Note: the PDK is modified. The flow below ran on IHP SG13G2 with a modified .lib file, in which the cells' delays, pin capacitances and power were randomly rescaled. The results are therefore not those of the original IHP SG13G2. The other PDK files (.lef, .gds, wire RC) are unchanged.

## config.mk

```make
export PLATFORM = ihp-sg13g2
export DESIGN_NAME = cam_sccb_config
export DESIGN_NICKNAME = d
export VERILOG_FILES = /design/src/rtl/cam_sccb_config_pkg.sv /design/src/rtl/cam_cfg_rom.sv /design/src/rtl/cam_sccb_config.sv
export SDC_FILE = /design/constraint.sdc
export NUM_CORES = 1
export LEC_CHECK = 0
export CORE_MARGIN = 25
export CORE_UTILIZATION = 55
export CTS_CLUSTER_DIAMETER = 30
export DETAILED_ROUTE_END_ITERATION = 8
export DONT_BUFFER_PORTS = 1
export GPL_TIMING_DRIVEN = 1
export LIB_FILES = /design/modified/sg13g2_stdcell_typ_1p20V_25C.lib
export PLACE_DENSITY_LB_ADDON = 0.08
export SLEW_MARGIN = 10
export SYNTH_ARGS = -nofsm -noshare
export SYNTH_HDL_FRONTEND = slang
export SYNTH_SLANG_ARGS = --single-unit
```

## constraint.sdc

```tcl
create_clock -name clk -period 2 [get_ports clk]
set_input_delay 0.2 -clock clk [delete_from_list [all_inputs] [get_ports clk]]
set_output_delay 0.2 -clock clk [all_outputs]
set_load 0.01 [all_outputs]
```

## src/rtl/cam_sccb_config_pkg.sv

```systemverilog
// Shared constants, state encoding and helpers for the OV7670 SCCB configurator.
package cam_sccb_config_pkg;

  // Table markers that are not register writes
  localparam logic [15:0] OPC_END   = 16'hFFFF;
  localparam logic [15:0] OPC_DELAY = 16'hFFF0;

  // Quarter-bit ticks spent in each bus phase
  localparam int Q_START = 2;
  localparam int Q_BIT   = 4;
  localparam int Q_STOP  = 3;
  localparam int Q_GAP   = 4;

  // Three 9-bit SCCB phases: ID, sub-address, data (8 bits + don't-care slot each)
  localparam int FRAME_BITS = 27;

  typedef enum logic [2:0] {
    S_IDLE,
    S_FETCH,
    S_START,
    S_BIT,
    S_STOP,
    S_GAP,
    S_DELAY,
    S_DONE
  } state_t;

  // The ninth bit of every phase is released so the camera may drive it
  function automatic logic is_ack_slot(input logic [4:0] b);
    return (b == 5'd8) || (b == 5'd17) || (b == 5'd26);
  endfunction

endpackage

```

## src/rtl/cam_cfg_rom.sv

```systemverilog
// OV7670 register table: RGB565 output scaled down to QQVGA 160x120.
module cam_cfg_rom
  import cam_sccb_config_pkg::*;
#(
  parameter int ROM_AW = 6
) (
  input  logic              clk,
  input  logic [ROM_AW-1:0] addr,
  output logic [15:0]       data
);

  // Synchronous read, one cycle of latency; unused locations read as END
  always_ff @(posedge clk) begin
    case (addr)
      ROM_AW'(0): data <= 16'h1280;
      ROM_AW'(1): data <= OPC_DELAY;
      ROM_AW'(2): data <= 16'h1214;
      ROM_AW'(3): data <= 16'h40D0;
      ROM_AW'(4): data <= 16'h0C04;
      ROM_AW'(5): data <= 16'h3E1A;
      default:    data <= OPC_END;
    endcase
  end

endmodule

```

## src/rtl/cam_sccb_config.sv

```systemverilog
// Walks the camera register table and emits one SCCB 3-phase write per entry.
module cam_sccb_config
  import cam_sccb_config_pkg::*;
#(
  parameter int         CLK_FREQ_HZ  = 25000000,
  parameter int         SCCB_FREQ_HZ = 100000,
  parameter int         QDIV         = CLK_FREQ_HZ / (4 * SCCB_FREQ_HZ),
  parameter int         DELAY_MS     = 2,
  parameter int         ROM_AW       = 6,
  parameter logic [7:0] CAM_ID       = 8'h42
) (
  input  logic              clk,
  input  logic              rst,
  input  logic              start,
  output logic              sioc,
  output logic              siod_o,
  output logic              siod_oe,
  output logic              busy,
  output logic              done,
  output logic [ROM_AW-1:0] cfg_idx
);

  localparam int QD      = (QDIV < 1) ? 1 : QDIV;
  localparam int QW      = (QD > 1) ? $clog2(QD) : 1;
  localparam int DLY_RAW = (CLK_FREQ_HZ / 1000) * DELAY_MS;
  localparam int DLY_N   = (DLY_RAW < 1) ? 1 : DLY_RAW;
  localparam int DW      = (DLY_N > 1) ? $clog2(DLY_N) : 1;

  state_t                  state, state_nxt;
  logic [QW-1:0]           qcnt, qcnt_nxt;
  logic [1:0]              qtr, qtr_nxt;
  logic [4:0]              bit_cnt, bit_nxt;
  logic [DW-1:0]           dcnt, dcnt_nxt;
  logic                    fetch_ph, fetch_nxt;
  logic [ROM_AW-1:0]       idx_nxt;
  logic [FRAME_BITS-1:0]   frame, frame_nxt;
  logic [15:0]             rom_q;
  logic                    tick;
  logic                    sioc_d, siod_d, oe_d, busy_d, done_d;

  cam_cfg_rom #(.ROM_AW(ROM_AW)) u_rom (
    .clk  (clk),
    .addr (cfg_idx),
    .data (rom_q)
  );

  // State, counters and the registered bus pins; outputs follow the next state so they never glitch
  always_ff @(posedge clk or negedge rst) begin
    if (!rst) begin
      state    <= S_IDLE;
      qcnt     <= '0;
      qtr      <= '0;
      bit_cnt  <= '0;
      dcnt     <= '0;
      fetch_ph <= 1'b0;
      cfg_idx  <= '0;
      frame    <= '0;
      sioc     <= 1'b1;
      siod_o   <= 1'b1;
      siod_oe  <= 1'b1;
      busy     <= 1'b0;
      done     <= 1'b0;
    end else begin
      state    <= state_nxt;
      qcnt     <= qcnt_nxt;
      qtr      <= qtr_nxt;
      bit_cnt  <= bit_nxt;
      dcnt     <= dcnt_nxt;
      fetch_ph <= fetch_nxt;
      cfg_idx  <= idx_nxt;
      frame    <= frame_nxt;
      sioc     <= sioc_d;
      siod_o   <= siod_d;
      siod_oe  <= oe_d;
      busy     <= busy_d;
      done     <= done_d;
    end
  end

  // Sequencing: table fetch/decode, quarter-tick phase stepping and the DELAY wait
  always_comb begin
    state_nxt = state;
    qcnt_nxt  = '0;
    qtr_nxt   = qtr;
    bit_nxt   = bit_cnt;
    dcnt_nxt  = '0;
    fetch_nxt = 1'b0;
    idx_nxt   = cfg_idx;
    frame_nxt = frame;
    tick      = (qcnt == QW'(QD - 1));

    case (state)
      S_IDLE, S_DONE: begin
        if (start) begin
          state_nxt = S_FETCH;
          idx_nxt   = '0;
        end
      end
      S_FETCH: begin
        if (!fetch_ph) begin
          fetch_nxt = 1'b1;
        end else begin
          qtr_nxt = '0;
          bit_nxt = '0;
          if ((rom_q == OPC_END) || (cfg_idx == '1)) begin
            state_nxt = S_DONE;
          end else if (rom_q == OPC_DELAY) begin
            state_nxt = S_DELAY;
          end else begin
            state_nxt = S_START;
            frame_nxt = {CAM_ID, 1'b1, rom_q[15:8], 1'b1, rom_q[7:0], 1'b1};
          end
        end
      end
      S_START, S_BIT, S_STOP, S_GAP: begin
        qcnt_nxt = tick ? '0 : qcnt + QW'(1);
        if (tick) begin
          qtr_nxt = qtr + 2'd1;
          case (state)
            S_START: if (qtr == 2'(Q_START - 1)) begin
              qtr_nxt   = '0;
              state_nxt = S_BIT;
            end
            S_BIT: if (qtr == 2'(Q_BIT - 1)) begin
              qtr_nxt = '0;
              if (bit_cnt == 5'(FRAME_BITS - 1)) state_nxt = S_STOP;
              else                               bit_nxt   = bit_cnt + 5'd1;
            end
            S_STOP: if (qtr == 2'(Q_STOP - 1)) begin
              qtr_nxt   = '0;
              state_nxt = S_GAP;
            end
            default: if (qtr == 2'(Q_GAP - 1)) begin
              qtr_nxt   = '0;
              idx_nxt   = cfg_idx + ROM_AW'(1);
              state_nxt = S_FETCH;
            end
          endcase
        end
      end
      S_DELAY: begin
        if (dcnt == DW'(DLY_N - 1)) begin
          idx_nxt   = cfg_idx + ROM_AW'(1);
          state_nxt = S_FETCH;
        end else begin
          dcnt_nxt = dcnt + DW'(1);
        end
      end
      default: state_nxt = S_IDLE;
    endcase
  end

  // Bus pin and status values for the state being entered
  always_comb begin
    sioc_d = 1'b1;
    siod_d = 1'b1;
    oe_d   = 1'b1;
    busy_d = (state_nxt != S_IDLE) && (state_nxt != S_DONE);
    done_d = (state_nxt == S_DONE);
    case (state_nxt)
      S_START: begin
        siod_d = 1'b0;
        sioc_d = (qtr_nxt == 2'd0);
      end
      S_BIT: begin
        sioc_d = (qtr_nxt == 2'd1) || (qtr_nxt == 2'd2);
        siod_d = frame_nxt[5'(FRAME_BITS - 1) - bit_nxt];
        oe_d   = !is_ack_slot(bit_nxt);
      end
      S_STOP: begin
        siod_d = (qtr_nxt == 2'd2);
        sioc_d = (qtr_nxt != 2'd0);
      end
      default: ;
    endcase
  end

endmodule

```

## ihp-sg13g2_excerpts/config.mk

```make
# Some lines of ihp-sg13g2/config.mk
# The design's config.mk overrides what is set with ?=.
export DONT_USE_CELLS += \
sg13g2_lgcp_1 \
sg13g2_sighold \
sg13g2_slgcp_1 \
sg13g2_dfrbp_2
export MIN_ROUTING_LAYER    ?= Metal2
export MAX_ROUTING_LAYER    ?= Metal5
```

## ihp-sg13g2_excerpts/tech.lef

```lef
# Some lines of ihp-sg13g2/lef/sg13g2_tech.lef
LAYER Metal1
  TYPE ROUTING ;
  DIRECTION HORIZONTAL ;
  PITCH 0.42 ;
  WIDTH 0.16 ;
END Metal1
LAYER Metal2
  TYPE ROUTING ;
  DIRECTION VERTICAL ;
  PITCH 0.48 ;
  WIDTH 0.20 ;
END Metal2
LAYER Metal3
  TYPE ROUTING ;
  DIRECTION HORIZONTAL ;
  PITCH 0.42 ;
  WIDTH 0.20 ;
END Metal3
LAYER Metal4
  TYPE ROUTING ;
  DIRECTION VERTICAL ;
  PITCH 0.48 ;
  WIDTH 0.20 ;
END Metal4
LAYER Metal5
  TYPE ROUTING ;
  DIRECTION HORIZONTAL ;
  PITCH 0.42 ;
  WIDTH 0.20 ;
END Metal5
# Some lines of ihp-sg13g2/lef/sg13g2_stdcell.lef
SITE CoreSite
  CLASS CORE ;
  SIZE 0.48 BY 3.78 ;
END CoreSite
```

## ihp-sg13g2_excerpts/setRC.tcl

```tcl
# Some lines of ihp-sg13g2/setRC.tcl
# Resistance in kohm and capacitance in pF, per um of wire. Final timing uses extracted values instead.
set_layer_rc -layer Metal2 -resistance 2.53519E-03 -capacitance 1.69121E-04
set_layer_rc -layer Metal3 -resistance 1.54329E-03 -capacitance 1.82832E-04
set_layer_rc -layer Metal4 -resistance 6.31424E-04 -capacitance 1.66454E-04
set_layer_rc -layer Metal5 -resistance 6.84051E-04 -capacitance 8.57431E-05
set_wire_rc -signal -resistance 2.07259E-03 -capacitance 1.73072E-04
set_wire_rc -clock -resistance 2.48603E-03 -capacitance 1.44812E-04
```

## ihp-sg13g2_excerpts/modified/cells.lib

```liberty
/* Modified .lib (not the original IHP SG13G2 values) */
/* Excerpt of the modified library that the flow read. It holds, for a selection of cell families,
   the type with the most instances after synthesis (run 1). It also covers part of the worst setup
   path after synthesis (run 1). Delay tables are given for some arcs of that path, cut to the rows
   and columns near its slews and loads. Where several tables fit an arc's edges, the slowest sets
   its delay; tables that set no delay on this path are left out. The other tables are samples, cut
   to their first index points. Other cells, attributes and tables are omitted. */
/* /design/modified/sg13g2_stdcell_typ_1p20V_25C.lib (modified) */
library (sg13g2_stdcell_typ_1p20V_25C) {
  delay_model : table_lookup;
  capacitive_load_unit (1,pf);
  leakage_power_unit : "1pW";
  time_unit : "1ns";
  voltage_unit : "1V";
  input_threshold_pct_fall : 50;
  input_threshold_pct_rise : 50;
  nom_voltage : 1.2;
  output_threshold_pct_fall : 50;
  output_threshold_pct_rise : 50;
  slew_lower_threshold_pct_fall : 20;
  slew_lower_threshold_pct_rise : 20;
  slew_upper_threshold_pct_fall : 80;
  slew_upper_threshold_pct_rise : 80;
  power_lut_template (POWER_7x7ds1) {
    variable_1 : input_transition_time;
    variable_2 : total_output_net_capacitance;
  }
  lu_table_template (TIMING_DELAY_7x7ds1) {
    variable_1 : input_net_transition;
    variable_2 : total_output_net_capacitance;
  }
  power_lut_template (passive_POWER_7x1ds1) {
    variable_1 : input_transition_time;
  }
  cell (sg13g2_a21oi_1) {
    area : 9.072;
    cell_leakage_power : 93.8711;
    pin (Y) {
      direction : "output";
      function : "!((A1*A2)+B1)";
    }
    pin (A1) {
      direction : "input";
      capacitance : 0.00298378;
    }
    pin (A2) {
      direction : "input";
      capacitance : 0.003019;
    }
    pin (B1) {
      direction : "input";
      capacitance : 0.00284951;
    }
  }
  cell (sg13g2_a22oi_1) {
    area : 10.8486;
    pin (Y) {
      direction : "output";
      function : "!((A1*A2)+(B1*B2))";
      timing () {
        related_pin : "A2";
        timing_sense : negative_unate;
        timing_type : combinational;
        when : "(A1 * B1)";
        cell_fall (TIMING_DELAY_7x7ds1) {
          index_1 ("0.0186, 0.0966, 0.174");
          index_2 ("0.001, 0.0234");
          values ( \
            "0.0420926, 0.124716", \
            "0.0683569, 0.157195", \
            "0.086225, 0.185609" \
          );
        }
      }
    }
    pin (A1) {
      direction : "input";
      capacitance : 0.00307257;
    }
    pin (A2) {
      direction : "input";
      capacitance : 0.00306473;
    }
    pin (B1) {
      direction : "input";
      capacitance : 0.00300749;
    }
    pin (B2) {
      direction : "input";
      capacitance : 0.00298524;
    }
  }
  cell (sg13g2_and2_1) {
    area : 9.072;
    cell_leakage_power : 149.995;
    pin (X) {
      direction : "output";
      function : "(A*B)";
      timing () {
        related_pin : "A";
        timing_sense : positive_unate;
        timing_type : combinational;
        cell_rise (TIMING_DELAY_7x7ds1) {
          index_1 ("0.0186, 0.0966, 0.174");
          index_2 ("0.001, 0.0234");
          values ( \
            "0.051712, 0.105364", \
            "0.07682, 0.131231", \
            "0.0932966, 0.148352" \
          );
        }
      }
    }
    pin (A) {
      direction : "input";
      capacitance : 0.00249171;
    }
    pin (B) {
      direction : "input";
      capacitance : 0.0024854;
    }
  }
  cell (sg13g2_buf_1) {
    area : 7.2576;
    cell_leakage_power : 71.7061;
    pin (X) {
      direction : "output";
      function : "A";
    }
    pin (A) {
      direction : "input";
      capacitance : 0.00301031;
    }
  }
  cell (sg13g2_buf_8) {
    area : 23.5872;
    pin (X) {
      direction : "output";
      function : "A";
      timing () {
        related_pin : "A";
        timing_sense : positive_unate;
        timing_type : combinational;
        cell_rise (TIMING_DELAY_7x7ds1) {
          index_1 ("0.0966, 0.174");
          index_2 ("0.001, 0.1872, 0.312");
          values ( \
            "0.0824371, 0.147572, 0.186043", \
            "0.104083, 0.170945, 0.209334" \
          );
        }
      }
    }
    pin (A) {
      direction : "input";
      capacitance : 0.0113925;
    }
  }
  cell (sg13g2_dfrbpq_1) {
    area : 48.9888;
    cell_leakage_power : 316.52;
    pin (Q) {
      direction : "output";
      function : "IQ";
      timing () {
        related_pin : "CLK";
        timing_sense : non_unate;
        timing_type : rising_edge;
        cell_rise (TIMING_DELAY_7x7ds1) {
          index_1 ("0.0186, 0.0966");
          index_2 ("0.0234, 0.039");
          values ( \
            "0.168383, 0.201303", \
            "0.197374, 0.230382" \
          );
        }
      }
    }
    pin (CLK) {
      direction : "input";
      capacitance : 0.00276968;
      internal_power () {
        rise_power (passive_POWER_7x1ds1) {
          index_1 ("0.0186, 0.0966, 0.174");
          values ( \
            "0.0206575, 0.0199351, 0.0199845" \
          );
        }
      }
    }
    pin (D) {
      direction : "input";
      capacitance : 0.00141962;
    }
    pin (RESET_B) {
      direction : "input";
      capacitance : 0.00508666;
    }
    ff (IQ,IQN) {
      clear : "RESET_B'";
      clocked_on : "CLK";
      next_state : "D";
    }
  }
  cell (sg13g2_inv_1) {
    area : 5.4432;
    cell_leakage_power : 47.2524;
    pin (Y) {
      direction : "output";
      function : "!(A)";
      timing () {
        related_pin : "A";
        timing_sense : negative_unate;
        timing_type : combinational;
        cell_rise (TIMING_DELAY_7x7ds1) {
          index_1 ("0.0186, 0.0966");
          index_2 ("0.001, 0.0234");
          values ( \
            "0.0143953, 0.0594278", \
            "0.0278834, 0.0891653" \
          );
        }
      }
    }
    pin (A) {
      direction : "input";
      capacitance : 0.0030395;
    }
  }
  cell (sg13g2_mux2_1) {
    area : 18.144;
    cell_leakage_power : 167.511;
    pin (X) {
      direction : "output";
      function : "(!S*A0)+(S*A1)";
    }
    pin (A0) {
      direction : "input";
      capacitance : 0.00269713;
    }
    pin (A1) {
      direction : "input";
      capacitance : 0.00279807;
    }
    pin (S) {
      direction : "input";
      capacitance : 0.0048988;
    }
  }
  cell (sg13g2_mux4_1) {
    area : 38.1024;
    pin (X) {
      direction : "output";
      function : "(A0*(!S0*!S1))+(A1*(S0*!S1))+(A2*(!S0*S1))+(A3*(S0*S1))";
      timing () {
        related_pin : "S0";
        timing_sense : negative_unate;
        timing_type : combinational;
        when : "(A2 * !A3 * S1)";
        cell_fall (TIMING_DELAY_7x7ds1) {
          index_1 ("0.0186, 0.0966");
          index_2 ("0.001, 0.0234");
          values ( \
            "0.167558, 0.23717", \
            "0.201608, 0.271099" \
          );
        }
      }
    }
    pin (A0) {
      direction : "input";
      capacitance : 0.00269893;
    }
    pin (A1) {
      direction : "input";
      capacitance : 0.00267695;
    }
    pin (A2) {
      direction : "input";
      capacitance : 0.00269762;
    }
    pin (A3) {
      direction : "input";
      capacitance : 0.00275753;
    }
    pin (S0) {
      direction : "input";
      capacitance : 0.00800132;
    }
    pin (S1) {
      direction : "input";
      capacitance : 0.00486751;
    }
  }
  cell (sg13g2_nand2_1) {
    area : 7.2576;
    cell_leakage_power : 82.8705;
    pin (Y) {
      direction : "output";
      function : "!(A*B)";
    }
    pin (A) {
      direction : "input";
      capacitance : 0.00386715;
    }
    pin (B) {
      direction : "input";
      capacitance : 0.00399068;
    }
  }
  cell (sg13g2_nand3b_1) {
    area : 12.7008;
    pin (Y) {
      direction : "output";
      function : "!(!A_N*B*C)";
      timing () {
        related_pin : "A_N";
        timing_sense : positive_unate;
        timing_type : combinational;
        cell_rise (TIMING_DELAY_7x7ds1) {
          index_1 ("0.0186, 0.0966, 0.174");
          index_2 ("0.001, 0.0234");
          values ( \
            "0.0466717, 0.101575", \
            "0.0750949, 0.130536", \
            "0.0931455, 0.148962" \
          );
        }
      }
    }
    pin (A_N) {
      direction : "input";
      capacitance : 0.00297823;
    }
    pin (B) {
      direction : "input";
      capacitance : 0.00398394;
    }
    pin (C) {
      direction : "input";
      capacitance : 0.00400639;
    }
  }
  cell (sg13g2_nor2_1) {
    area : 7.2576;
    cell_leakage_power : 63.0219;
    pin (Y) {
      direction : "output";
      function : "!(A+B)";
      internal_power () {
        related_pin : "B";
        rise_power (POWER_7x7ds1) {
          index_1 ("0.0186, 0.0966, 0.174");
          index_2 ("0.001, 0.0234, 0.039");
          values ( \
            "0.00399348, 0.00474041, 0.0047449", \
            "0.00384434, 0.00428758, 0.00435108", \
            "0.00411983, 0.00424804, 0.00428207" \
          );
        }
      }
    }
    pin (A) {
      direction : "input";
      capacitance : 0.0035576;
    }
    pin (B) {
      direction : "input";
      capacitance : 0.0034153;
    }
  }
  cell (sg13g2_nor2_2) {
    area : 10.8864;
    pin (Y) {
      direction : "output";
      function : "!(A+B)";
      timing () {
        related_pin : "B";
        timing_sense : negative_unate;
        timing_type : combinational;
        cell_rise (TIMING_DELAY_7x7ds1) {
          index_1 ("0.0186, 0.0966, 0.174, 0.3294");
          index_2 ("0.001, 0.0234");
          values ( \
            "0.0301291, 0.0963377", \
            "0.0500374, 0.129245", \
            "0.0602816, 0.156765", \
            "0.0744886, 0.198847" \
          );
        }
      }
    }
    pin (A) {
      direction : "input";
      capacitance : 0.00678988;
    }
    pin (B) {
      direction : "input";
      capacitance : 0.00655705;
    }
  }
  cell (sg13g2_o21ai_1) {
    area : 9.072;
    cell_leakage_power : 93.7136;
    pin (Y) {
      direction : "output";
      function : "!((A1+A2)*B1)";
      timing () {
        related_pin : "A1";
        timing_sense : negative_unate;
        timing_type : combinational;
        cell_rise (TIMING_DELAY_7x7ds1) {
          index_1 ("0.0186, 0.0966");
          index_2 ("0.001, 0.0234");
          values ( \
            "0.0761993, 0.254935", \
            "0.108697, 0.291876" \
          );
        }
      }
      internal_power () {
        related_pin : "B1";
        rise_power (POWER_7x7ds1) {
          index_1 ("0.0186, 0.0966, 0.174");
          index_2 ("0.001, 0.0234");
          values ( \
            "0.00215767, 0.00281199", \
            "0.00196227, 0.00251127", \
            "0.00215119, 0.00232698" \
          );
        }
      }
    }
    pin (A1) {
      direction : "input";
      capacitance : 0.00465274;
    }
    pin (A2) {
      direction : "input";
      capacitance : 0.00461003;
    }
    pin (B1) {
      direction : "input";
      capacitance : 0.00442929;
    }
  }
  cell (sg13g2_or2_1) {
    area : 9.072;
    cell_leakage_power : 91.916;
    pin (X) {
      direction : "output";
      function : "(A+B)";
      timing () {
        related_pin : "A";
        timing_sense : positive_unate;
        timing_type : combinational;
        cell_rise (TIMING_DELAY_7x7ds1) {
          index_1 ("0.0186, 0.0966");
          index_2 ("0.001, 0.0234");
          values ( \
            "0.043966, 0.095426", \
            "0.0729537, 0.124822" \
          );
        }
      }
    }
    pin (A) {
      direction : "input";
      capacitance : 0.00254281;
    }
    pin (B) {
      direction : "input";
      capacitance : 0.00236603;
    }
  }
  cell (sg13g2_tiehi) {
    area : 7.2576;
    cell_leakage_power : 34.259;
    pin (L_HI) {
      direction : "output";
      function : "1";
    }
  }
  cell (sg13g2_xor2_1) {
    area : 14.5152;
    cell_leakage_power : 112.738;
    pin (X) {
      direction : "output";
      function : "(A^B)";
      timing () {
        related_pin : "A";
        timing_sense : non_unate;
        timing_type : combinational;
        cell_rise (TIMING_DELAY_7x7ds1) {
          index_1 ("0.0186, 0.0966, 0.174");
          index_2 ("0.001, 0.0234, 0.039");
          values ( \
            "0.0546154, 0.17732, 0.261361", \
            "0.0812258, 0.208103, 0.292417", \
            "0.0975105, 0.234016, 0.319036" \
          );
        }
      }
    }
    pin (A) {
      direction : "input";
      capacitance : 0.00580272;
    }
    pin (B) {
      direction : "input";
      capacitance : 0.00518697;
    }
  }
}
```

Results with the modified .lib:
; ---- Word-level counts from Yosys, hierarchy flattened
; Cells that the tools add are included.
[totals]
register_bits = 87
in_bits = 3
out_inout_bits = 11
word_cells = 121
[op_classes]
addsub = 6
magnitude_cmp = 1
n_eq_ne = 36
n_mux = 48
n_reduce_logical = 16
[ops]
columns = cell, count
row1 = 27-bit two-way mux, 4
row2 = 16-bit case mux with 6 select lines, 1
row3 = 16-bit equality test (second input constant), 3
row4 = 6-bit two-way mux, 7
row5 = 3-bit two-way mux, 11
row6 = 16-bit two-way mux, 2
row7 = 5-bit two-way mux, 5
row8 = 3-bit equality test (second input constant), 6
row9 = 6-bit case mux with 3 select lines, 1
row10 = 16-bit by 1-bit adder with 16-bit output (second input constant), 1
row11 = 5-bit equality test (second input constant), 3
row12 = 6-bit by 1-bit adder with 6-bit output (second input constant), 2
row13 = 3-bit by 2-bit equality test with 1-bit output (second input constant), 4
row14 = 6-bit by 2-bit equality test with 1-bit output (second input constant), 2
row15 = 6-bit by 3-bit equality test with 1-bit output (second input constant), 2
row16 = 6-bit equality test (second input constant), 2
row17 = 3-bit case mux with 4 select lines, 1
row18 = 2-bit two-way mux, 5
row19 = 2-bit != test (second input constant), 5
row20 = 5-bit case mux with 2 select lines, 1
row21 = 3-bit case mux with 3 select lines, 1
row22 = 2-bit case mux with 2 select lines, 2
row23 = 2-bit equality test (second input constant), 3
row24 = 6-bit by 1-bit equality test with 1-bit output (second input constant), 1
row25 = 23 further kinds, 32

; ---- Longest topological paths before layout
; Gate-level depths: netlist (run 1).
[depth]
depth_word = 11
ltp_mapped = 12

; ---- Hierarchy
; From an unflattened synthesis (run 1), not the netlist that was laid out.
[unflattened]
hier_cells = 437
area_unflattened_um2 = 7473.1
[modules_own_cells]
columns = mod, n_inst, cells_per_inst, area_each_um2, seq_area_each_um2
row1 = cam_sccb_config, 1, 397, 6731.0, 3478.2
row2 = cam_cfg_rom, 1, 40, 742.1, 489.9

; ---- Least setup slack after synthesis (run 1)
; OpenSTA, ideal clock, no wires.
[synth_path]
path_kind = register -> register
start = reg qcnt[0]
end = reg siod_o
setup_time_ns = 0.095
arrival_ns = 1.484
setup_slack_ns = 0.421
path_stages_with_launch = 11
n_path_buf = 1
path_cell_list = dfrbpq_1 > nand4_1 > nor2_2 > a221oi_1 > nor2_2 > buf_8 > mux4_1 > a221oi_1 > nand3b_1 > a21o_1 > a22oi_1
[synth_via]
elab_chain_cells = 7
[synth_lines]
columns = item, line_no
row1 = from (decl), cam_sccb_config.sv:30  ; logic [QW-1:0] qcnt, qcnt_nxt;
row2 = from (signal assigned), cam_sccb_config.sv:65  ; qcnt <= qcnt_nxt;
row3 = 6-bit equality test *, cam_sccb_config.sv:90  ; tick = (qcnt == QW'(QD - 1));
row4 = 5-bit two-way mux, cam_sccb_config.sv:117  ; if (tick) begin
row5 = 5-bit case mux with 2 select lines, cam_sccb_config.sv:92  ; case (state)
row6 = 5-bit subtractor, cam_sccb_config.sv:167  ; siod_d = frame_nxt[5'(FRAME_BITS - 1) - bit_nxt];
row7 = 1-bit binary-select mux with 5-bit select, cam_sccb_config.sv:167
row8 = 1-bit two-way mux (not written as such), cam_sccb_config.sv:167
row9 = 1-bit case mux with 3 select lines *, cam_sccb_config.sv:160  ; case (state_nxt)
row10 = to (signal assigned), cam_sccb_config.sv:73  ; siod_o <= siod_d;
row11 = to (decl), cam_sccb_config.sv:16  ; output logic siod_o,
; Every way passes the cells marked *; elsewhere a longest branch is shown, timed or not. The select of a mux whose other input is x is not followed.
; A chain may end at the register's enable or synchronous reset.

; ---- Worst setup path after layout (run 1)
[layout_path]
start = reg qcnt[0]
end = reg sioc
[layout_rtl]
columns = item, line_no
row1 = 6-bit equality test *, cam_sccb_config.sv:90
row2 = 3-bit two-way mux *, cam_sccb_config.sv:117
row3 = 3-bit case mux with 4 select lines *, cam_sccb_config.sv:92
row4 = net state_nxt[0], cam_sccb_config.sv:29  ; state_t state, state_nxt;
row5 = 3-bit equality test / 3-bit by 2-bit equality test with 1-bit output (equally long branches), cam_sccb_config.sv:160
row6 = 1-bit case mux with 3 select lines *, cam_sccb_config.sv:160
row7 = to (signal assigned), cam_sccb_config.sv:72  ; sioc <= sioc_d;
row8 = to (decl), cam_sccb_config.sv:15  ; output logic sioc,
; Mark *: on every way through the listed nets, which the timed path passes. The rest lies on a longest branch.

; ---- The excerpt's cells in the synthesized netlist (run 1)
[synth_cell_usage]
columns = cell, count, area_um2
row1 = dfrbpq_1, 81, 3968.1
row2 = nor2_1, 45, 326.6
row3 = inv_1, 42, 228.6
row4 = o21ai_1, 36, 326.6
row5 = nand2_1, 36, 261.3
row6 = mux2_1, 18, 326.6
row7 = buf_1, 18, 130.6
row8 = a21oi_1, 17, 154.2
row9 = or2_1, 13, 117.9
row10 = xor2_1, 12, 174.2
row11 = a22oi_1, 12, 130.2
row12 = and2_1, 9, 81.6
row13 = nor2_2, 4, 43.5
row14 = nand3b_1, 3, 38.1
row15 = mux4_1, 2, 76.2
row16 = buf_8, 1, 23.6
row17 = tiehi, 1, 7.3
row18 = types not in the excerpt (18), 135, 1475.1
row19 = all cells, 485, 7890.4

; ---- Slew, load and delay along the worst setup path after synthesis (run 1)
; OpenSTA, ideal clock, no wires.
[synth_launch]
path_kind = register -> register
launch_clk_at_ns = 0.0000
[synth_arcs]
columns = cell, pins, edges, in_slew_ns, load_pF, arc_delay_ns, out_arrival_ns
row1 = dfrbpq_1, CLK -> Q, rise -> rise, 0.0000, 0.0276, 0.1704, 0.1704
row2 = nand4_1, D -> Y, rise -> fall, 0.0912, 0.0203, 0.2236, 0.3940
row3 = nor2_2, A -> Y, fall -> rise, 0.2149, 0.0365, 0.2068, 0.6008
row4 = a221oi_1, B1 -> Y, rise -> fall, 0.1766, 0.0152, 0.1529, 0.7537
row5 = nor2_2, B -> Y, fall -> rise, 0.1264, 0.0177, 0.1180, 0.8717
row6 = buf_8, A -> X, rise -> rise, 0.1021, 0.0495, 0.1010, 0.9727
row7 = mux4_1, S0 -> X, rise -> fall, 0.0362, 0.0029, 0.1812, 1.1539
row8 = a221oi_1, A2 -> Y, fall -> rise, 0.0329, 0.0030, 0.1237, 1.2776
row9 = nand3b_1, A_N -> Y, rise -> rise, 0.0961, 0.0027, 0.0791, 1.3567
row10 = a21o_1, A1 -> X, rise -> rise, 0.0311, 0.0031, 0.0811, 1.4378
row11 = a22oi_1, A2 -> Y, rise -> fall, 0.0259, 0.0014, 0.0462, 1.4839
[synth_capture]
arrival_ns = 1.4839
required_ns = 1.9049
setup_slack_ns = 0.4210

Results with the modified .lib:
==> flow_metrics.env, run 1 <==
export IMPL_p_per_area_mw_per_mm2=933.2
export IMPL_die_w_um=169.8
export IMPL_slew_headroom_pct=81.55
export IMPL_yosysSeqAreaShare_pct=50.29
export IMPL_crit_path_end_kind="register"
export IMPL_ctsLongestPathBuffers=2
export IMPL_hold_class="in2reg"
export IMPL_hpwl_mm=9.191
export IMPL_r2r_end="sioc"
export IMPL_switching_share_pct=17.27
export IMPL_antenna_found_initial=0
export IMPL_syn_avg_cell_area_um2=16.27
export IMPL_grt_metal3_usage_pct=10.34
export IMPL_cts_root_buf="buf_4"
export IMPL_grt_overflow_total=0
export IMPL_r2r_slack_ns=0.18
export IMPL_rsz0062_at_grt="false"
export IMPL_cts_setup_buffers=0
export IMPL_drv_fanout=1
export IMPL_seqPwrFrac_pct=66.0
export IMPL_crit_arrival_ns=2.06
export IMPL_n_tap_cell=0
export IMPL_setup_violations=0
export IMPL_worst_path_max_fanout=7
export IMPL_core_mm2=0.01395
export IMPL_cap_violations=0
export IMPL_hold_end="state[2]"
export IMPL_metal2_usage_pct=16.19
export IMPL_grt_use_metal4_pct=0.04707
export IMPL_route_detailed_drc=0
export IMPL_area_growth_synth_to_final_pct=8.853
export IMPL_ys_ff_latch=81
export IMPL_fin_crit_sh_pct=91.24
export IMPL_ant_nets=0
export IMPL_vias_per_cell=6.444
export IMPL_synth_area_mm2=0.007891
export IMPL_cts_buffers=17
export IMPL_grt_busiest_layer="Metal2"
export IMPL_fin_area_mm2=0.008589
export IMPL_period_minus_slack_ns=1.825
export IMPL_grt_usage_pct=6.482
export IMPL_final_nets=530
export IMPL_n_fill_cell=723
export IMPL_drive_gt1_share_pct=5.185
export IMPL_path_class="reg2reg"
export IMPL_gp_congestion=0.4811
export IMPL_vias=3480
export IMPL_synth_area_leaders="dfrbpq_1, mux2_1, nor2_1"
export IMPL_cts_tree="done"
export IMPL_htree_levels=4
export IMPL_violations="fanout limit"
export IMPL_synth_comb_area_leader="simple AND/OR/NAND/NOR gates"
export IMPL_yosysUniqueCellTypes=35
export IMPL_grt_pass1_wl_mm=21.49
export IMPL_setup_tns_ns=0
export IMPL_drt_total_wl_mm=13.54
export IMPL_p_int_mw=6.632
export IMPL_yosys_warnings=1
export IMPL_io_buffers=0
export IMPL_rows=31
export IMPL_dpl_cell_area_mm2=0.007925
export IMPL_synth_compound_area_share_pct=10.55
export IMPL_grt_start_max_net_pins=33
export IMPL_power_switching_mw=1.384
export IMPL_n_antenna_cell=0
export IMPL_yosysTopAreaCell="dfrbpq_1"
export IMPL_max_freq_mhz=548.0
export IMPL_reg2reg_depth=10
export IMPL_initial_core_util_pct=56.57
export IMPL_die_h_um=169.8
export IMPL_status="complete, but fails checks"
export IMPL_hold_viol=0
export IMPL_report_final_slew_viol_count=0
export IMPL_whs_path_depth=4
export IMPL_cts_sinks=81
export IMPL_clock_latency_ns=0.33
export IMPL_worst_setup_path_start_kind="register"
export IMPL_p_leak_nw=234.5
export IMPL_fin_hold_ws_ns=0.1403
export IMPL_synthSimpleGateAreaFrac_pct=23.91
export IMPL_dieArea_mm2=0.02883
export IMPL_grt_pass1_vias=3398
export IMPL_drt_iter0_markers=231
export IMPL_synth_top_area_share_pct=50.29
export IMPL_io_pin_count=14
export IMPL_path_clk_slew_ns=0.03
export IMPL_min_from="start"
export IMPL_synth_xor_area_share_pct=4.231
export IMPL_drt_wirelength_per_cell_um=25.08
export IMPL_worstPathRequired_ns=2.23
export IMPL_drt_pass1_iter_count=4
export IMPL_vdd_drop_max_uv=12300
export IMPL_power_frac_comb_pct=15.4
export IMPL_syn_inst=485
export IMPL_r2r_start="qcnt[0]"
export IMPL_tightest_slew_ns=0.4626
export IMPL_synth_area_mux_share_pct=5.105
export IMPL_p_clk_share_pct=18.6
export IMPL_finClkSkew_ns=0.009284
==> synthesized netlist by cell type <==
| master | number |
|---|---|
| nand3b_1 | 3 |
| nor2_1 | 45 |
| or2_2 | 1 |
| nor3_1 | 14 |
| inv_2 | 1 |
| buf_1 | 18 |
| xnor2_1 | 11 |
| a21o_1 | 6 |
| nand4_1 | 11 |
| nor4_1 | 7 |
| mux4_1 | 2 |
| o21ai_1 | 36 |
| and4_1 | 6 |
| nand2b_2 | 1 |
| nand2b_1 | 13 |
| nor2b_1 | 14 |
| a21oi_1 | 17 |
| mux2_1 | 18 |
| inv_1 | 42 |
| buf_2 | 6 |
| nor2_2 | 4 |
| or2_1 | 13 |
| nand3_1 | 23 |
| and2_1 | 9 |
| or4_1 | 2 |
| nand2_2 | 1 |
| xor2_1 | 12 |
| nand2_1 | 36 |
| buf_8 | 1 |
| buf_4 | 1 |
| and3_1 | 7 |
| a221oi_1 | 10 |
| a22oi_1 | 12 |
| dfrbpq_1 | 81 |
| tiehi | 1 |
==> power by group through the flow <==
stage | combinational [mW] | sequential [mW] | clock [mW]
global placement | 1.18 | 5.32 | 0
global route | 1.38 | 5.32 | 1.59
CTS | 1.23 | 5.29 | 1.52
floorplan | 0.987 | 5.25 | 0
finish | 1.24 | 5.29 | 1.49
detailed placement | 1.20 | 5.33 | 0
==> cells in the final DEF, fill, tap and decap left out, drive strengths merged, types with 10 or more instances in the layout <==
| cell type | n |
|---|---|
| xor2 | 12 |
| inv | 43 |
| dfrbpq | 81 |
| a221oi | 10 |
| mux2 | 18 |
| or2 | 14 |
| nor2b | 14 |
| nand2 | 37 |
| nand4 | 11 |
| xnor2 | 11 |
| nand2b | 14 |
| o21ai | 36 |
| tiehi | 10 |
| nor3 | 14 |
| a21oi | 17 |
| nor2 | 49 |
| nand3 | 23 |
| a22oi | 12 |
| buf | 68 |
==> metal layers <==
layer / routed length, um / part of all wire (%) / vias up
Metal1: - / - / 1806
Metal2: 7031 / 52 / 1588
Metal3: 6142 / 45 / 86
Metal4: 366 / 2.7 / 0
Metal5: 0 / 0 / -
==> sequential cells by signal (all words and copies together) (netlist names) <==
| register | cells |
|---|---|
| dcnt | 16 |
| siod_o | 1 |
| cfg_idx | 6 |
| state | 3 |
| u_rom.data | 10 |
| busy | 1 |
| frame | 27 |
| sioc | 1 |
| done | 1 |
| fetch_ph | 1 |
| qcnt | 6 |
| qtr | 2 |
| siod_oe | 1 |
| bit_cnt | 5 |
==> per-stage QoR <==
step                utilization [%]  setup slack, ns  total power, mW  cells
CTS                           60.87           0.2017            8.038    528
global placement              56.82           0.2388            6.499    492
detailed placement            56.82           0.2211            6.525    492
global route                  61.58          0.04535            8.290    540
floorplan                         -           0.4210            6.238    494
finish                        61.58           0.1753            8.016    540
==> worst max-delay path, stage by stage (launching register included) <==
cell	delay [ns]
dfrbpq_1	0.20
nand4_1	0.29
nor2_2	0.11
buf_1	0.15
buf_1	0.12
a21oi_1	0.06
o21ai_1	0.19
nand4_1	0.25
o21ai_1	0.19
a22oi_1	0.09
o21ai_1	0.09
==> what timing repair did <==
| action | in CTS | in global routing |
|---|---|---|
| setup endpoints to repair | 0 | 1 |
| hold buffers | 4 | 0 |
| hold endpoints to repair | 32 | 0 |
| gates resized for setup | 0 | 1 |
==> cell type report <==
cell class	count	area (um2)	share of cell area [%]
tie	10	72.58	0.8450
clock buffer	32	500.8	5.830
sequential	81	3968	46.20
timing repair buffer	40	344.7	4.014
multi-input combinational	334	3467	40.37
inverter	43	235.9	2.746
==> cell families after synthesis <==
group	count (synthesis)
other	1
xor gates and xnor gates	23
and+or+nand+nor	210
DFF	81
buffers and inverters	69
AOI/OAI and AO/OA	81
muxes	20
==> how the worst max path moves through the flow <==
stage | startpoint | end | slack [ns] | cells after the start
6_report | qcnt[0] | sioc | 0.18 | 10
5_1_grt | qcnt[0] | siod_o | 0.05 | 10
4_1_cts | qcnt[0] | siod_o | 0.20 | 10
3_5_place_dp | state[0] | siod_o | 0.22 | 11
3_3_place_gp | qcnt[0] | siod_o | 0.24 | 10
2_1_floorplan | qcnt[0] | siod_o | 0.42 | 10
No activity file was read; power rests on OpenSTA's default activity.
==> run 2: changes to the inputs <==
- BUFFER_PORTS_ARGS: default -> -buffer_cell sg13g2_buf_2
- CAP_MARGIN: default -> 10
- DONT_BUFFER_PORTS: 1 -> default
Results with the modified .lib:
==> flow_metrics.env, run 2 (synthesis gave the netlist of run 1 again) <==
export IMPL_fin_area_mm2=0.008644
export IMPL_path_common_cell="o21ai_1"
export IMPL_violations="fanout limit"
export IMPL_report_final_slew_viol_count=0
export IMPL_ctsLongestPathBuffers=2
export IMPL_cts_sinks=81
export IMPL_crit_arrival_ns=2.08
export IMPL_tightest_slew_ns=0.4823
export IMPL_grt_usage_pct=6.458
export IMPL_rsz0062_at_grt="false"
export IMPL_critPathSlowestCell="nor4_1"
export IMPL_ant_nets=0
export IMPL_cts_tree="done"
export IMPL_drv_fanout=1
export IMPL_grt_overflow_total=0
export IMPL_status="complete, but fails checks"
export IMPL_vias_per_cell=6.457
export IMPL_drt_wirelength_per_cell_um=23.63
export IMPL_slew_headroom_pct=80.76
export IMPL_htree_levels=4
export IMPL_hpwl_mm=9.803
export IMPL_n_tap_cell=0
export IMPL_worst_path_max_fanout=8
export IMPL_setup_violations=0
export IMPL_io_pin_count=14
export IMPL_gp_congestion=0.4831
export IMPL_grt_use_metal4_pct=0.06275
export IMPL_path_clk_slew_ns=0.03
export IMPL_grt_pass1_vias=3572
export IMPL_clock_latency_ns=0.33
export IMPL_drt_total_wl_mm=13.05
export IMPL_crit_path_end_kind="register"
export IMPL_antenna_found_initial=0
export IMPL_grt_start_max_net_pins=17
export IMPL_cts_buffers=17
export IMPL_drt_pass1_iter_count=4
export IMPL_die_w_um=169.8
export IMPL_grt_metal3_usage_pct=10.21
export IMPL_p_per_area_mw_per_mm2=931.8
export IMPL_p_leak_nw=232.8
export IMPL_setup_tns_ns=0
export IMPL_hold_viol=0
export IMPL_dpl_cell_area_mm2=0.008112
export IMPL_dieArea_mm2=0.02883
export IMPL_worst_setup_path_start_kind="register"
export IMPL_reg_top3="frame (27), dcnt (16), u_rom.data (10)"
export IMPL_top_register="frame"
export IMPL_postCtsHoldBufs=0
export IMPL_grt_busiest_layer="Metal2"
export IMPL_grt_pass1_wl_mm=21.72
export IMPL_layout_common_cells="dfrbpq_1, buf_1, nor2_1"
export IMPL_io_buffers=13
export IMPL_core_mm2=0.01395
export IMPL_n_antenna_cell=0
export IMPL_route_detailed_drc=0
export IMPL_max_stage_delay_ns=0.33
export IMPL_finClkSkew_ns=0.003108
export IMPL_final_nets=542
export IMPL_hold_class="in2async"
export IMPL_final_common_cell="dfrbpq_1"
export IMPL_vdd_drop_max_uv=9638
export IMPL_drt_iter0_markers=202
export IMPL_metal2_usage_pct=16.24
export IMPL_cts_root_buf="buf_4"
export IMPL_largest_register_ffs=27
export IMPL_worstPathRequired_ns=2.23
export IMPL_die_h_um=169.8
export IMPL_crit_path_cell_trace="nand4_1 -> nor4_1 -> a221oi_1 -> nor2_2 -> inv_1 -> a21oi_1 -> o21ai_1 -> a21o_1 -> o21ai_1 -> a22oi_1"
export IMPL_initial_core_util_pct=56.57
export IMPL_cap_violations=0
export IMPL_area_growth_synth_to_final_pct=9.542
export IMPL_vias=3564
export IMPL_fin_crit_sh_pct=92.62
export IMPL_path_class="reg2reg"
export IMPL_drive_gt1_share_pct=7.790
export IMPL_fin_hold_ws_ns=0.08665
export IMPL_rows=31
export IMPL_max_freq_mhz=539.8
export IMPL_post_route_util_pct=61.97
export IMPL_period_minus_slack_ns=1.852
run 2: what timing repair did:
item | CTS | global route
setup buffers | 0 | 4
setup endpoints to repair | 0 | 1
resized for setup | 0 | 0
run 2: final timing paths:
check	startpoint	to	slack, ns	cells past startpoint
max in group asynchronous	rst	bit_cnt[4]	1.41	3
worst min-delay path	rst	cfg_idx[2]	0.09	1
min in group clk	frame[24]	frame[24]	0.22	2
worst max-delay path	qcnt[0]	siod_o	0.15	10
worst max register to register	qcnt[0]	siod_o	0.15	10
worst min register to register	frame[24]	frame[24]	0.22	2
run 2: metrics by stage:
step                      power [mW]  std cells  worst slack (ns)
after CTS                      8.079        548            0.1680
final                          8.054        552            0.1476
after global placement         6.578        516            0.2447
after global routing           8.321        552           0.02497
after detailed placement       6.600        516            0.1885
after floorplan                6.238        494            0.4210
run 2: final cells by class:
| class | instances | area (um2) |
|---|---|---|
| clock buffer | 32 | 500.8 |
| fill | 725 | 5305 |
| inverter | 43 | 235.9 |
| tie | 10 | 72.58 |
| multi-input combinational | 334 | 3456 |
| sequential | 81 | 3968 |
| timing repair buffer | 52 | 410.1 |
run 2: metal layers:
metal / wire, um / up-vias / part of all wire (%)
Metal5: 0 / - / 0
Metal1: - / 1826 / -
Metal3: 5863 / 92 / 45
Metal4: 380 / 0 / 2.9
Metal2: 6801 / 1646 / 52
run 2: worst max-delay path, delay by kind of cell (launching register included):
family          cells  cell delay, ns
simple gates        3            0.76
flops               1            0.20
compound gates      6            0.65
buf+inv             1            0.13
run 2: power breakdown:
| group | switching (mW) | internal (mW) |
|---|---|---|
| Combinational | 0.735 | 0.566 |
| Clock | 0.485 | 1.01 |
| Sequential | 0.167 | 5.10 |
| Total | 1.39 | 6.67 |
==> run 3: changes to the inputs <==
- BUFFER_PORTS_ARGS: -buffer_cell sg13g2_buf_2 -> -buffer_cell sg13g2_buf_1
- SETUP_SLACK_MARGIN: default -> 0.5
Results with the modified .lib:
==> flow_metrics.env, run 3 (synthesis gave the netlist of run 1 again) <==
export IMPL_hold_viol=0
export IMPL_drv_fanout=1
export IMPL_hold_class="in2async"
export IMPL_path_common_cell="buf_1"
export IMPL_path_class="reg2reg"
export IMPL_die_w_um=169.8
export IMPL_area_growth_synth_to_final_pct=16.85
export IMPL_route_detailed_drc=0
export IMPL_final_nets=598
export IMPL_finClkSkew_ns=0.003854
export IMPL_grt_start_max_net_pins=17
export IMPL_ant_nets=0
export IMPL_final_common_cell="buf_1"
export IMPL_p_per_area_mw_per_mm2=908.6
export IMPL_io_buffers=13
export IMPL_cap_violations=0
export IMPL_drt_pass1_iter_count=4
export IMPL_stdcell_count=608
export IMPL_reg_top3="frame (27), dcnt (16), u_rom.data (10)"
export IMPL_gp_congestion=0.4996
export IMPL_fin_crit_sh_pct=77.37
export IMPL_grt_metal3_usage_pct=10.51
export IMPL_critPathTopFamily="simple AND/OR/NAND/NOR gates"
export IMPL_grt_use_metal4_pct=0.04707
export IMPL_antenna_found_initial=0
export IMPL_period_minus_slack_ns=1.547
export IMPL_seq_area_mm2=0.003979
export IMPL_crit_path_cell_trace="buf_1 -> nor2b_1 -> buf_2 -> nand4_1 -> nor3_2 -> nor2_2 -> buf_1 -> mux4_1 -> nand3_1 -> o21ai_1 -> a22oi_1"
export IMPL_top_register="frame"
export IMPL_grt_usage_pct=6.499
export IMPL_die_h_um=169.8
export IMPL_vdd_drop_max_uv=9558
export IMPL_power_mw=8.378
export IMPL_path_clk_slew_ns=0.03
export IMPL_cts_root_buf="buf_4"
export IMPL_n_antenna_cell=0
export IMPL_violations="fanout limit"
export IMPL_grt_pass1_wl_mm=21.96
export IMPL_worst_path_max_fanout=8
export IMPL_vias_per_cell=6.289
export IMPL_slew_headroom_pct=80.79
export IMPL_report_final_slew_viol_count=0
export IMPL_drt_wirelength_per_cell_um=22.96
export IMPL_hpwl_mm=9.537
export IMPL_vias=3824
export IMPL_dp_cells=517
export IMPL_crit_arrival_ns=1.78
export IMPL_n_tap_cell=0
export IMPL_tightest_slew_ns=0.4817
export IMPL_cts_sinks=81
export IMPL_max_stage_delay_ns=0.20
export IMPL_drt_total_wl_mm=13.96
export IMPL_rows=31
export IMPL_ctsLongestPathBuffers=2
export IMPL_io_pin_count=14
export IMPL_dieArea_mm2=0.02883
export IMPL_worst_setup_path_start_kind="register"
export IMPL_rsz0062_at_grt="true"
export IMPL_largest_register_ffs=27
export IMPL_initial_core_util_pct=56.57
export IMPL_n_fill_cell=687
export IMPL_drive_gt1_share_pct=11.68
export IMPL_layout_common_cells="buf_1, dfrbpq_1, inv_1, nor2_1, o21ai_1"
export IMPL_max_freq_mhz=646.2
export IMPL_grt_overflow_total=0
export IMPL_htree_levels=4
export IMPL_core_mm2=0.01395
export IMPL_grt_pass1_vias=3689
export IMPL_crit_path_end_kind="register"
export IMPL_post_route_util_pct=66.10
export IMPL_setup_violations=0
export IMPL_p_leak_nw=216.2
export IMPL_grt_busiest_layer="Metal2"
export IMPL_postCtsHoldBufs=0
export IMPL_cts_tree="done"
export IMPL_setup_tns_ns=0
export IMPL_drt_iter0_markers=263
export IMPL_metal2_usage_pct=16.05
export IMPL_cts_buffers=17
export IMPL_multi_input_area_mm2=0.003574
export IMPL_fin_hold_ws_ns=0.1669
export IMPL_status="complete, but fails checks"
export IMPL_path_buf_inv=3
export IMPL_critPathSlowestCell="mux4_1"
export IMPL_worstPathRequired_ns=2.24
export IMPL_clock_latency_ns=0.33
[run 3: changes by cell type in the layout (fill, tap and decap cells not counted), moves of 5 or more]
| cell | previous run | this run |
|---|---|---|
| buf_1 | 49 | 106 |
| dfrbpq_2 | 0 | 6 |
| dfrbpq_1 | 81 | 75 |
| buf_4 | 1 | 6 |
| buf_2 | 18 | 11 |
| nor3_1 | 14 | 9 |
| nor3_2 | 0 | 5 |
[run 3: layer usage]
layer	vias up	routed length [um]	part of all wire (%)
Metal5	-	0	0
Metal4	0	707	5.1
Metal3	136	6159	44
Metal2	1742	7093	51
Metal1	1946	-	-
[run 3: where the power goes]
part	internal [mW]	total (mW)	switching, mW
Sequential	5.11	5.27	0.163
Combinational	0.754	1.62	0.861
Clock	1.01	1.49	0.482
[run 3: area by class of cell]
class                   count  area share (%)
clock buffers              32           5.431
inverters                  43           2.578
multi-input cells         334           38.76
flip-flops and latches     81           43.15
tie cells                  10          0.7871
repair buffers            108           9.288
[run 3: repair_timing]
item | in CTS | in global routing
pin swaps | 8 | 25
setup buffers | 17 | 42
endpoints found under the setup margin | 4 | 12
resized for setup | 9 | 30
[run 3: stage by stage]
| step | setup slack, ns | instance area [um2] |
|---|---|---|
| 2_1_floorplan | 0.4752 | 7962 |
| 3_3_place_gp | 0.2782 | 8099 |
| 3_5_place_dp | 0.2130 | 8099 |
| 4_1_cts | 0.4397 | 8789 |
| 5_1_grt | 0.3314 | 9221 |
| 6_report | 0.4526 | 9221 |
[run 3: final timing paths]
check	start	to	slack, ns	depth (start not counted)
worst max-delay path	state[2]	siod_o	0.45	11
worst min-delay path	rst	cfg_idx[2]	0.17	1
worst max register to register	state[2]	siod_o	0.45	11
worst min register to register	frame[24]	frame[24]	0.22	2
max in group asynchronous	rst	frame[8]	1.36	3
min in group clk	frame[24]	frame[24]	0.22	2
